===== src/rtl/secuenciador_raiz_pkg.sv =====
// Shared constants and types for the square-root peripheral sequencer:
// register map, sequencer states, bus access kinds and access-engine phases.
package pkg_periferico_raiz;

  localparam logic [4:0] DIR_VALOR     = 5'h04;
  localparam logic [4:0] DIR_INICIO    = 5'h0C;
  localparam logic [4:0] DIR_RESULTADO = 5'h10;
  localparam logic [4:0] DIR_ESTADO    = 5'h14;

  localparam int MAX_SONDEOS_DEFECTO = 1024;

  typedef enum logic [2:0] {
    REPOSO,
    ESC_VALOR,
    ESC_INICIO,
    LEE_ESTADO,
    LEE_RESULTADO,
    ESC_PARO,
    ENTREGA
  } estado_t;

  typedef enum logic {
    LECTURA,
    ESCRITURA
  } tipo_acceso_t;

  typedef enum logic [1:0] {
    INACTIVA,
    FASE_A,
    FASE_B
  } fase_t;

endpackage


===== src/rtl/secuenciador_raiz_acceso_bus.sv =====
// Two-cycle peripheral access engine: one idle cycle to capture the request,
// then phases A and B with all bus outputs registered and held.
module acceso_bus
  import pkg_periferico_raiz::*;
(
  input  logic         i_reloj,
  input  logic         i_reiniciar,
  input  logic         i_ir,
  input  tipo_acceso_t i_tipo,
  input  logic [4:0]   i_direccion,
  input  logic [15:0]  i_dato,
  output logic         o_hecho,
  output logic [15:0]  o_rdato,
  output logic         o_habilitar,
  output logic [4:0]   o_direccion,
  output logic         o_leer,
  output logic         o_escribir,
  output logic [15:0]  o_salida,
  input  logic [31:0]  i_entrada
);

  fase_t       r_fase;
  logic        r_habilitar;
  logic [4:0]  r_direccion;
  logic        r_leer;
  logic        r_escribir;
  logic [15:0] r_salida;
  logic        w_unused_entrada;

  // A request is only captured while idle; clearing at the end of phase B
  // guarantees a zero cycle on the bus before the next access.
  always_ff @(posedge i_reloj) begin
    if (i_reiniciar) begin
      r_fase      <= INACTIVA;
      r_habilitar <= 1'b0;
      r_direccion <= '0;
      r_leer      <= 1'b0;
      r_escribir  <= 1'b0;
      r_salida    <= '0;
    end else begin
      case (r_fase)
        INACTIVA: begin
          if (i_ir) begin
            r_fase      <= FASE_A;
            r_habilitar <= 1'b1;
            r_direccion <= i_direccion;
            r_leer      <= (i_tipo == LECTURA);
            r_escribir  <= (i_tipo == ESCRITURA);
            r_salida    <= (i_tipo == ESCRITURA) ? i_dato : '0;
          end
        end
        FASE_A: r_fase <= FASE_B;
        FASE_B: begin
          r_fase      <= INACTIVA;
          r_habilitar <= 1'b0;
          r_direccion <= '0;
          r_leer      <= 1'b0;
          r_escribir  <= 1'b0;
          r_salida    <= '0;
        end
        default: r_fase <= INACTIVA;
      endcase
    end
  end

  // Done is high during phase B so the caller samples read data on the edge ending it.
  assign o_hecho          = (r_fase == FASE_B);
  assign o_rdato          = i_entrada[15:0];
  assign w_unused_entrada = ^i_entrada[31:16];

  assign o_habilitar = r_habilitar;
  assign o_direccion = r_direccion;
  assign o_leer      = r_leer;
  assign o_escribir  = r_escribir;
  assign o_salida    = r_salida;

endmodule


===== src/rtl/secuenciador_raiz.sv =====
// Square-root peripheral sequencer: operand in, register sequence on the bus, root out.
// Optional SECUENCIADOR_TIMEOUT_EN bounds status polling to MAX_SONDEOS reads.
module secuenciador_raiz
   import pkg_periferico_raiz::*;
#(
   parameter int MAX_SONDEOS = MAX_SONDEOS_DEFECTO
)
(
   input  logic        reloj,
   input  logic        reiniciar,
   input  logic        sol_valida,
   output logic        sol_lista,
   input  logic [15:0] sol_operando,
   output logic        res_valida,
   input  logic        res_lista,
   output logic [15:0] res_dato,
   output logic        res_error,
   output logic        bus_habilitar,
   output logic [4:0]  bus_direccion,
   output logic        bus_leer,
   output logic        bus_escribir,
   output logic [15:0] bus_salida,
   input  logic [31:0] bus_entrada
);

   estado_t      r_estado;
   estado_t      w_siguiente;
   logic [15:0]  r_operando;
   logic [15:0]  r_dato;
   logic         w_ir;
   tipo_acceso_t w_tipo;
   logic [4:0]   w_dir;
   logic [15:0]  w_dato;
   logic         w_hecho;
   logic [15:0]  w_rdato;

`ifdef SECUENCIADOR_TIMEOUT_EN
   localparam int ANCHO_SONDEOS = $clog2(MAX_SONDEOS + 1);
   logic [ANCHO_SONDEOS-1:0] r_sondeos;
   logic                     r_error;
   logic                     w_agotado;

   assign w_agotado = (r_sondeos == ANCHO_SONDEOS'(MAX_SONDEOS - 1));
   assign res_error = r_error;
`else
   assign res_error = 1'b0;
`endif

   // The access engine owns every bus output so they are registered and held per access.
   acceso_bus u_acceso (
      .i_reloj     (reloj),
      .i_reiniciar (reiniciar),
      .i_ir        (w_ir),
      .i_tipo      (w_tipo),
      .i_direccion (w_dir),
      .i_dato      (w_dato),
      .o_hecho     (w_hecho),
      .o_rdato     (w_rdato),
      .o_habilitar (bus_habilitar),
      .o_direccion (bus_direccion),
      .o_leer      (bus_leer),
      .o_escribir  (bus_escribir),
      .o_salida    (bus_salida),
      .i_entrada   (bus_entrada)
   );

   // State register with synchronous reset back to REPOSO.
   always_ff @(posedge reloj) begin
      if (reiniciar) r_estado <= REPOSO;
      else           r_estado <= w_siguiente;
   end

   // Each bus state keeps requesting its access; the engine ignores the request while busy.
   always_comb begin
      w_siguiente = r_estado;
      w_ir        = 1'b0;
      w_tipo      = ESCRITURA;
      w_dir       = '0;
      w_dato      = '0;
      case (r_estado)
         REPOSO: if (sol_valida) w_siguiente = ESC_VALOR;
         ESC_VALOR: begin
            w_ir   = 1'b1;
            w_dir  = DIR_VALOR;
            w_dato = r_operando;
            if (w_hecho) w_siguiente = ESC_INICIO;
         end
         ESC_INICIO: begin
            w_ir   = 1'b1;
            w_dir  = DIR_INICIO;
            w_dato = 16'd1;
            if (w_hecho) w_siguiente = LEE_ESTADO;
         end
         LEE_ESTADO: begin
            w_ir   = 1'b1;
            w_tipo = LECTURA;
            w_dir  = DIR_ESTADO;
            if (w_hecho) begin
               if (w_rdato[0]) w_siguiente = LEE_RESULTADO;
`ifdef SECUENCIADOR_TIMEOUT_EN
               else if (w_agotado) w_siguiente = ESC_PARO;
`endif
            end
         end
         LEE_RESULTADO: begin
            w_ir   = 1'b1;
            w_tipo = LECTURA;
            w_dir  = DIR_RESULTADO;
            if (w_hecho) w_siguiente = ESC_PARO;
         end
         ESC_PARO: begin
            w_ir  = 1'b1;
            w_dir = DIR_INICIO;
            if (w_hecho) w_siguiente = ENTREGA;
         end
         ENTREGA: if (res_lista) w_siguiente = REPOSO;
         default: w_siguiente = REPOSO;
      endcase
   end

   // The result is zeroed at acceptance, so a timed-out run delivers 0 untouched.
   always_ff @(posedge reloj) begin
      if (reiniciar) begin
         r_operando <= '0;
         r_dato     <= '0;
`ifdef SECUENCIADOR_TIMEOUT_EN
         r_sondeos  <= '0;
         r_error    <= 1'b0;
`endif
      end else begin
         if (r_estado == REPOSO && sol_valida) begin
            r_operando <= sol_operando;
            r_dato     <= '0;
`ifdef SECUENCIADOR_TIMEOUT_EN
            r_sondeos  <= '0;
            r_error    <= 1'b0;
`endif
         end
         if (r_estado == LEE_RESULTADO && w_hecho) r_dato <= w_rdato;
`ifdef SECUENCIADOR_TIMEOUT_EN
         if (r_estado == LEE_ESTADO && w_hecho && !w_rdato[0]) begin
            r_sondeos <= r_sondeos + 1'b1;
            if (w_agotado) r_error <= 1'b1;
         end
`endif
      end
   end

   assign sol_lista  = (r_estado == REPOSO);
   assign res_valida = (r_estado == ENTREGA);
   assign res_dato   = r_dato;

endmodule


===== config.mk =====
export PLATFORM = asap7
export DESIGN_NAME = secuenciador_raiz
export DESIGN_NICKNAME = d
export VERILOG_FILES = /design/src/rtl/secuenciador_raiz_pkg.sv /design/src/rtl/secuenciador_raiz_acceso_bus.sv /design/src/rtl/secuenciador_raiz.sv
export SDC_FILE = /design/constraint.sdc
export NUM_CORES = 1
export LEC_CHECK = 0
export BUFFER_PORTS_ARGS = -buffer_cell BUFx4_ASAP7_75t_R
export CAP_MARGIN = 20
export CORE_ASPECT_RATIO = 1.2
export CORE_MARGIN = 0.75
export CORE_UTILIZATION = 45
export CORNER = BC
export DETAILED_ROUTE_END_ITERATION = 10
export MAX_ROUTING_LAYER = M5
export PLACE_DENSITY_LB_ADDON = 0.3
export SETUP_SLACK_MARGIN = 30.0
export SLEW_MARGIN = 20
export SYNTH_ARGS = -nofsm -noshare
export SYNTH_HDL_FRONTEND = slang
export SYNTH_HIERARCHICAL = 1
export SYNTH_MINIMUM_KEEP_SIZE = 0
export SYNTH_SLANG_ARGS = --single-unit

===== constraint.sdc =====
# times in ps, capacitances in fF
create_clock -name reloj -period 230 [get_ports reloj]
set_clock_uncertainty 15 [all_clocks]
set_input_delay 69 -clock reloj [delete_from_list [all_inputs] [get_ports reloj]]
set_output_delay 69 -clock reloj [all_outputs]
set_load 2 [all_outputs]

==> flow_summary_export.csv, run 1 <==
group,metric,value,unit
sta,fin_crit,240,ps
critical_path,path_max_fanout,5,
finish,area_growth,35.7,%
hold_path,hold_end,"res_dato[8]$_SDFFE_PP0P_",
clock_tree,cts.reportedPaths.clkPinSlew,23,ps
synthesis,synth-seq-cells,61,
sta,fmax,4170,MHz
floorplan,rows,38,
detailed_routing,first_pass_iters,4,
synthesis,syn_avg_cell_area,0.124,µm²
floorplan,die-area,123,µm²
power,p_leak,38.7,nW
place,portBuffers,77,
global_routing,grt_usage,0.0972,
finish,nNetsFinal,492,
synthesis,seq_area_frac_synth,0.430,
hold_path,hold_path_startpoint,"bus_entrada[8]",
synthesis,netlist_instances,333,
synthesis,syn_area,41.3,µm²
synthesis,synth_top_area_frac,0.430,
clock_tree,cts_inserted_buffers,9,
clock_tree,cts_buffer_depth,2,
global_routing,overflow,0,
power,powerDensity,23300,nW/µm²
detailed_routing,avgRoutedWirePerCell,1.50,µm
clock_tree,cts.sinks,61,
clock_tree,cts_tree,"built",
critical_path,path_buf_inv,3,
place,placedCellCount,461,
detailed_routing,drt_iter0_markers,61,
sta,maxSlewHeadroom,0.840,
hold_path,worst_hold_path.num_cells,3,
sta,hold_violations,0,
sta,finalCritPeriodShare,1.04,
synthesis,netlist.top_cell.by_area,"DFFHQNx1",
detailed_routing,via_count,3035,
clock_tree,root_buffer,"BUFx2",
floorplan,core_area,89.2,µm²
hold_path,hp-class,"in -> reg",
finish,post-route-util,0.629,
clock_tree,cts_hold_buffers,0,
place,dpl_cell_area,49.5,µm²
sta,slew_violations,0,
critical_path,crit_chain,"INVx3 > BUFx6f > AND3x1 > BUFx4f",
synthesis,synth.area.top_cells,"DFFHQNx1 (43%), NAND2x1 (11%), OA211x2 (9.3%)",
finish,drive_above_1_share,0.468,
critical_path,r2r-end,"u_acceso/o_salida[4]$_SDFFE_PP0P_",
finish,fin_cells,520,
power,finalPower,1.31,mW
critical_path,rr_worst_depth,9,
synthesis,synth_cell_types,28,
outcome,outcome,"finished, violations left",
critical_path,crit_type,"reg -> out",
finish,final_common_cell,"DFFHQNx1",
finish,nFillCells,490,
clock_tree,clk_latency,45,ps
synthesis,yosysWarnings,33,
global_routing,grt_pass1_wl,1.19,mm
sta,setup_violations,2,
floorplan,die_w,10.3,µm
critical_path,slowest_stage,"DFFHQNx2",
floorplan,start_util,0.464,
job,drv_cap,0,
critical_path,worstPathArrival,156,ps
global_routing,grt_pass1_vias,2811,
finish,antenna_cells,0,
power,ir_drop,5780,µV
detailed_routing,wl,780,µm
finish,stdcell_area,56.1,µm²
global_routing,grt_max_degree,33,
outcome,failed_checks,"setup timing",
place,gp_congestion,0.507,
sta,worst_slew_pin_slew,51.2,ps
critical_path,cp-start-kind,"flop",
critical_path,r2r_start,"r_estado[2]$_SDFFE_PP0P_",
detailed_routing,drc,0,
critical_path,max_stage_delay,54,ps
sta,grt_setup_unrepaired,"yes",
floorplan,ios,95,
critical_path,cp-end-kind,"primary output",
critical_path,required,146,ps
critical_path,critPathTopFamily,"flip-flops",
critical_path,reg2reg_slack,8,ps
place,dp_slack,8.73,ps
clock_tree,cts_max_level,3,
finish,final_cell_mix,"DFFHQNx1 (58), NAND2x1 (50), INVx1 (46)",
floorplan,die_y,12,µm
sta,tns,-13.0,ps
sta,fin_hold_ws,28.4,ps
detailed_routing,final_antenna_net_count,0,
place,hpwl,487,µm
detailed_routing,avgViaCountPerCell,5.84,
sta,finalWorstSetupSlack,-9.96,ps
[layer usage]
layer | up-vias | routed length (µm) | track usage
M7 | - | 0 | -
M6 | 0 | 0 | -
M5 | 0 | 29 | 0.0378
M4 | 40 | 65 | 0.0239
M3 | 152 | 378 | 0.141
M2 | 1562 | 306 | 0.165
M1 | 1281 | - | -
[final cells by class]
class,instances,area (µm²),share of cell area
Multi-Input combinational cell,183,18.4,0.329
Inverter,51,2.32,0.0413
Tie cell,3,0.131,0.00234
Timing Repair Buffer,131,13.9,0.248
Tap cell,76,2.22,0.0395
Sequential cell,61,17.8,0.318
Clock buffer,12,1.04,0.0184
Clock inverter,3,0.248,0.00442
[power by group]
part | total, mW | internal (mW) | leakage (nW) | switching [mW]
sequential | 0.530 | 0.493 | 10.1 | 0.0373
clock | 0.246 | 0.100 | 0.886 | 0.146
combinational | 0.529 | 0.296 | 27.7 | 0.234
total | 1.31 | 0.888 | 38.7 | 0.417
[synth_stat cells, drive strengths merged]
master and instances:
AOI21 17, OA211 33, BUF 40, NOR2 17
AO21 7, AND2 4, AND3 4, AND4 4
AO32 6, DFFHQN 61, NAND2 54, OA22 1
INV 51, OAI21 2, AND5 1, OR3 24
TIELO 1, OR2 1, OA21 5
[kinds of logic after synthesis]
| kind of cell | share of synthesized area |
|---|---|
| AOI/OAI and AO/OA | 0.195 |
| buffers and inverters | 0.138 |
| DFF | 0.430 |
| other | 0.00106 |
| and+or+nand+nor | 0.236 |
[sequential cells by signal (all words and copies together), names as in the netlist]
register	count
r_estado	3
r_operando	16
res_dato	16
u_acceso/o_direccion	5
u_acceso/o_escribir	1
u_acceso/o_habilitar	1
u_acceso/o_leer	1
u_acceso/o_salida	16
u_acceso/r_fase	2
[worst register-to-register path, stage delays in order (launching register included)]
cell	delay [ps]
DFFHQNx2	54
AND3x1	20
BUFx3	15
BUFx6f	12
AOI21x1	12
INVx2	7
AO21x2	28
BUFx6f	23
NAND2x1	11
OA211x2	19
[repair_timing]
| item | 4_1_cts | 5_1_grt |
|---|---|---|
| pin swaps | 1 | 12 |
| resized for setup | 25 | 46 |
| endpoints found under the setup margin | 44 | 86 |
| gates cloned | 4 | 5 |
| setup buffers | 20 | 15 |
[how the worst max path moves through the flow]
stage,start,end,slack (ps),cells past startpoint
global route,r_estado[2]$_SDFFE_PP0P_,res_valida,-17,4
finish,r_estado[2]$_SDFFE_PP0P_,res_valida,-10,4
floorplan,r_estado[0]$_SDFFE_PP0P_,u_acceso/o_salida[0]$_SDFFE_PP0P_,22,8
CTS,r_estado[2]$_SDFFE_PP0P_,res_valida,-10,4
detailed placement,r_estado[1]$_SDFFE_PP0P_,u_acceso/o_salida[15]$_SDFFE_PP0P_,9,7
global placement,r_estado[1]$_SDFFE_PP0P_,u_acceso/o_salida[4]$_SDFFE_PP0P_,10,7
No activity file was read; power rests on OpenSTA's default activity.
==> run 2, diff against run 1 <==
--- a/config.mk
+++ b/config.mk
@@ -12,6 +12,7 @@
 export CORE_UTILIZATION = 45
 export CORNER = BC
 export DETAILED_ROUTE_END_ITERATION = 10
+export GPL_TIMING_DRIVEN = 0
 export MAX_ROUTING_LAYER = M5
 export PLACE_DENSITY_LB_ADDON = 0.3
 export SETUP_SLACK_MARGIN = 30.0
==> run 2 against run 1 <==
The run still ends with setup timing unresolved; register-to-register slack got worse by 5 ps; sequential cell count did not move; power rose by 1.8%; die area did not move; clock power rose by 9.3%; final cell count rose by 1.3%; first-iteration DRC count fell by 33%; wire length fell by 1.0%; count of clock-buffer cells in the layout did not move.
==> flow_summary_export.csv, run 2 (synthesized netlist as in run 1, its figures left out) <==
group,metric,value,unit
detailed_routing,via_count,2966,
critical_path,r2r_start,"r_estado[0]$_SDFFE_PP0P_",
critical_path,slowest_stage,"DFFHQNx2",
sta,fin_crit,231,ps
sta,hold_violations,0,
sta,finalWorstSetupSlack,-1.21,ps
critical_path,rr_worst_depth,9,
finish,multiInputGateArea,18.1,µm²
clock_tree,cts.reportedPaths.clkPinSlew,23,ps
finish,area_growth,36.2,%
place,gp_congestion,0.531,
critical_path,crit_type,"reg -> out",
job,drv_cap,0,
floorplan,rows,38,
hold_path,hold_end,"res_dato[10]$_SDFFE_PP0P_",
detailed_routing,final_antenna_net_count,0,
sta,fin_hold_ws,22.6,ps
detailed_routing,drc,0,
power,p_int,916,µW
detailed_routing,first_pass_iters,3,
hold_path,hp-class,"in -> reg",
global_routing,grt_max_degree,11,
critical_path,cp-end-kind,"primary output",
sta,finalCritPeriodShare,1.01,
place,dp_slack,8.38,ps
sta,fmax,4330,MHz
hold_path,worst_hold_path.num_cells,3,
global_routing,overflow,0,
floorplan,start_util,0.464,
floorplan,die_y,12,µm
finish,final_common_cell,"DFFHQNx1",
finish,seq_area,17.8,µm²
power,powerDensity,23600,nW/µm²
finish,post-route-util,0.631,
global_routing,grt_usage,0.101,
hold_path,hold_path_startpoint,"bus_entrada[10]",
detailed_routing,avgRoutedWirePerCell,1.46,µm
critical_path,critPathTopFamily,"flip-flops",
place,placedCellCount,472,
finish,drive_above_1_share,0.472,
sta,worst_slew_pin_slew,47.9,ps
outcome,outcome,"finished, violations left",
floorplan,core_area,89.2,µm²
place,hpwl,542,µm
power,p_sw,413,µW
global_routing,grt_pass1_vias,2868,
critical_path,path_max_fanout,5,
floorplan,ios,95,
clock_tree,cts_buffer_depth,2,
finish,antenna_cells,0,
outcome,failed_checks,"setup timing",
clock_tree,cts_max_level,3,
detailed_routing,drt_iter0_markers,41,
sta,setup_violations,1,
critical_path,worstPathArrival,147,ps
detailed_routing,avgViaCountPerCell,5.63,
clock_tree,cts_inserted_buffers,9,
finish,fin_cells,527,
detailed_routing,wl,772,µm
power,p_seq_frac,0.399,
finish,final_cell_mix,"DFFHQNx1 (59), NAND2x1 (50), INVx1 (47)",
clock_tree,cts.sinks,61,
critical_path,path_buf_inv,2,
floorplan,die-area,123,µm²
critical_path,crit_chain,"BUFx6f > AND3x1 > BUFx4f",
power,switching_share,0.311,
clock_tree,root_buffer,"BUFx2",
sta,maxSlewHeadroom,0.850,
sta,grt_setup_unrepaired,"yes",
critical_path,r2r-end,"u_acceso/o_salida[3]$_SDFFE_PP0P_",
sta,slew_violations,0,
finish,nNetsFinal,499,
power,ir_drop,5480,µV
finish,stdcell_area,56.3,µm²
critical_path,max_stage_delay,51,ps
critical_path,reg2reg_slack,3,ps
critical_path,crit_start,"r_estado[0]$_SDFFE_PP0P_",
place,dpl_cell_area,49.9,µm²
clock_tree,cts_hold_buffers,0,
global_routing,grt_pass1_wl,1.23,mm
clock_tree,cts_tree,"built",
clock_tree,clk_latency,45,ps
finish,nFillCells,499,
floorplan,die_w,10.3,µm
power,p_clk_frac,0.202,
power,combPwrFrac,0.399,
power,p_leak,38.6,nW
critical_path,cp-start-kind,"flop",
critical_path,required,146,ps
place,portBuffers,61,
## run 2: tightest hold or removal path: cells and delay by family
family                 cells  cell delay [ps]
AO/OA/AOI/OAI              1                7
buffers and inverters      1               11
AND/OR/NAND/NOR            1                9
## run 2: what timing repair did
action	in CTS	in global routing
gates cloned	0	4
pin swaps	1	26
endpoints found under the setup margin	35	79
resized for setup	11	59
setup buffers	20	16
## run 2: through the flow
step | power [mW] | TNS [ps]
finish | 1.33 | -1.21
global route | 1.37 | -18.3
CTS | 1.26 | -4.82
detailed placement | 0.952 | 0
global placement | 0.951 | 0
floorplan | 0.847 | 0
## run 2: layout make-up
class | instances | share of cell area
plain buffers | 40 | 0.0647
clock buffers | 12 | 0.0212
clock inverters | 3 | 0.00388
inverters | 51 | 0.0409
multi-input cells | 180 | 0.321
flip-flops and latches | 61 | 0.316
well taps | 76 | 0.0393
tie cells | 3 | 0.00233
repair buffers | 101 | 0.190
## run 2: worst max-delay path by stage
stage,end,cells past startpoint,slack (ps)
global route,res_valida,3,-7
global placement,u_acceso/o_salida[3]$_SDFFE_PP0P_,8,10
finish,res_valida,3,-1
floorplan,u_acceso/o_salida[0]$_SDFFE_PP0P_,8,22
detailed placement,u_acceso/o_salida[3]$_SDFFE_PP0P_,8,8
CTS,res_valida,3,-5
## run 2: layer usage
metal | routed length (µm) | GRT usage | vias to the layer above | part of all wire
M4 | 63 | 0.0324 | 35 | 0.082
M5 | 24 | 0.0299 | 0 | 0.031
M3 | 382 | 0.150 | 130 | 0.49
M2 | 302 | 0.169 | 1511 | 0.39
M6 | 0 | - | 0 | 0
M1 | - | - | 1290 | -
M7 | 0 | - | - | 0
## run 2: power by group through the flow
stage	clock network, mW	logic (mW)	registers (mW)
floorplan	0	0.302	0.545
global placement	0	0.403	0.548
detailed placement	0	0.403	0.548
CTS	0.272	0.461	0.529
global route	0.285	0.551	0.534
finish	0.269	0.530	0.530
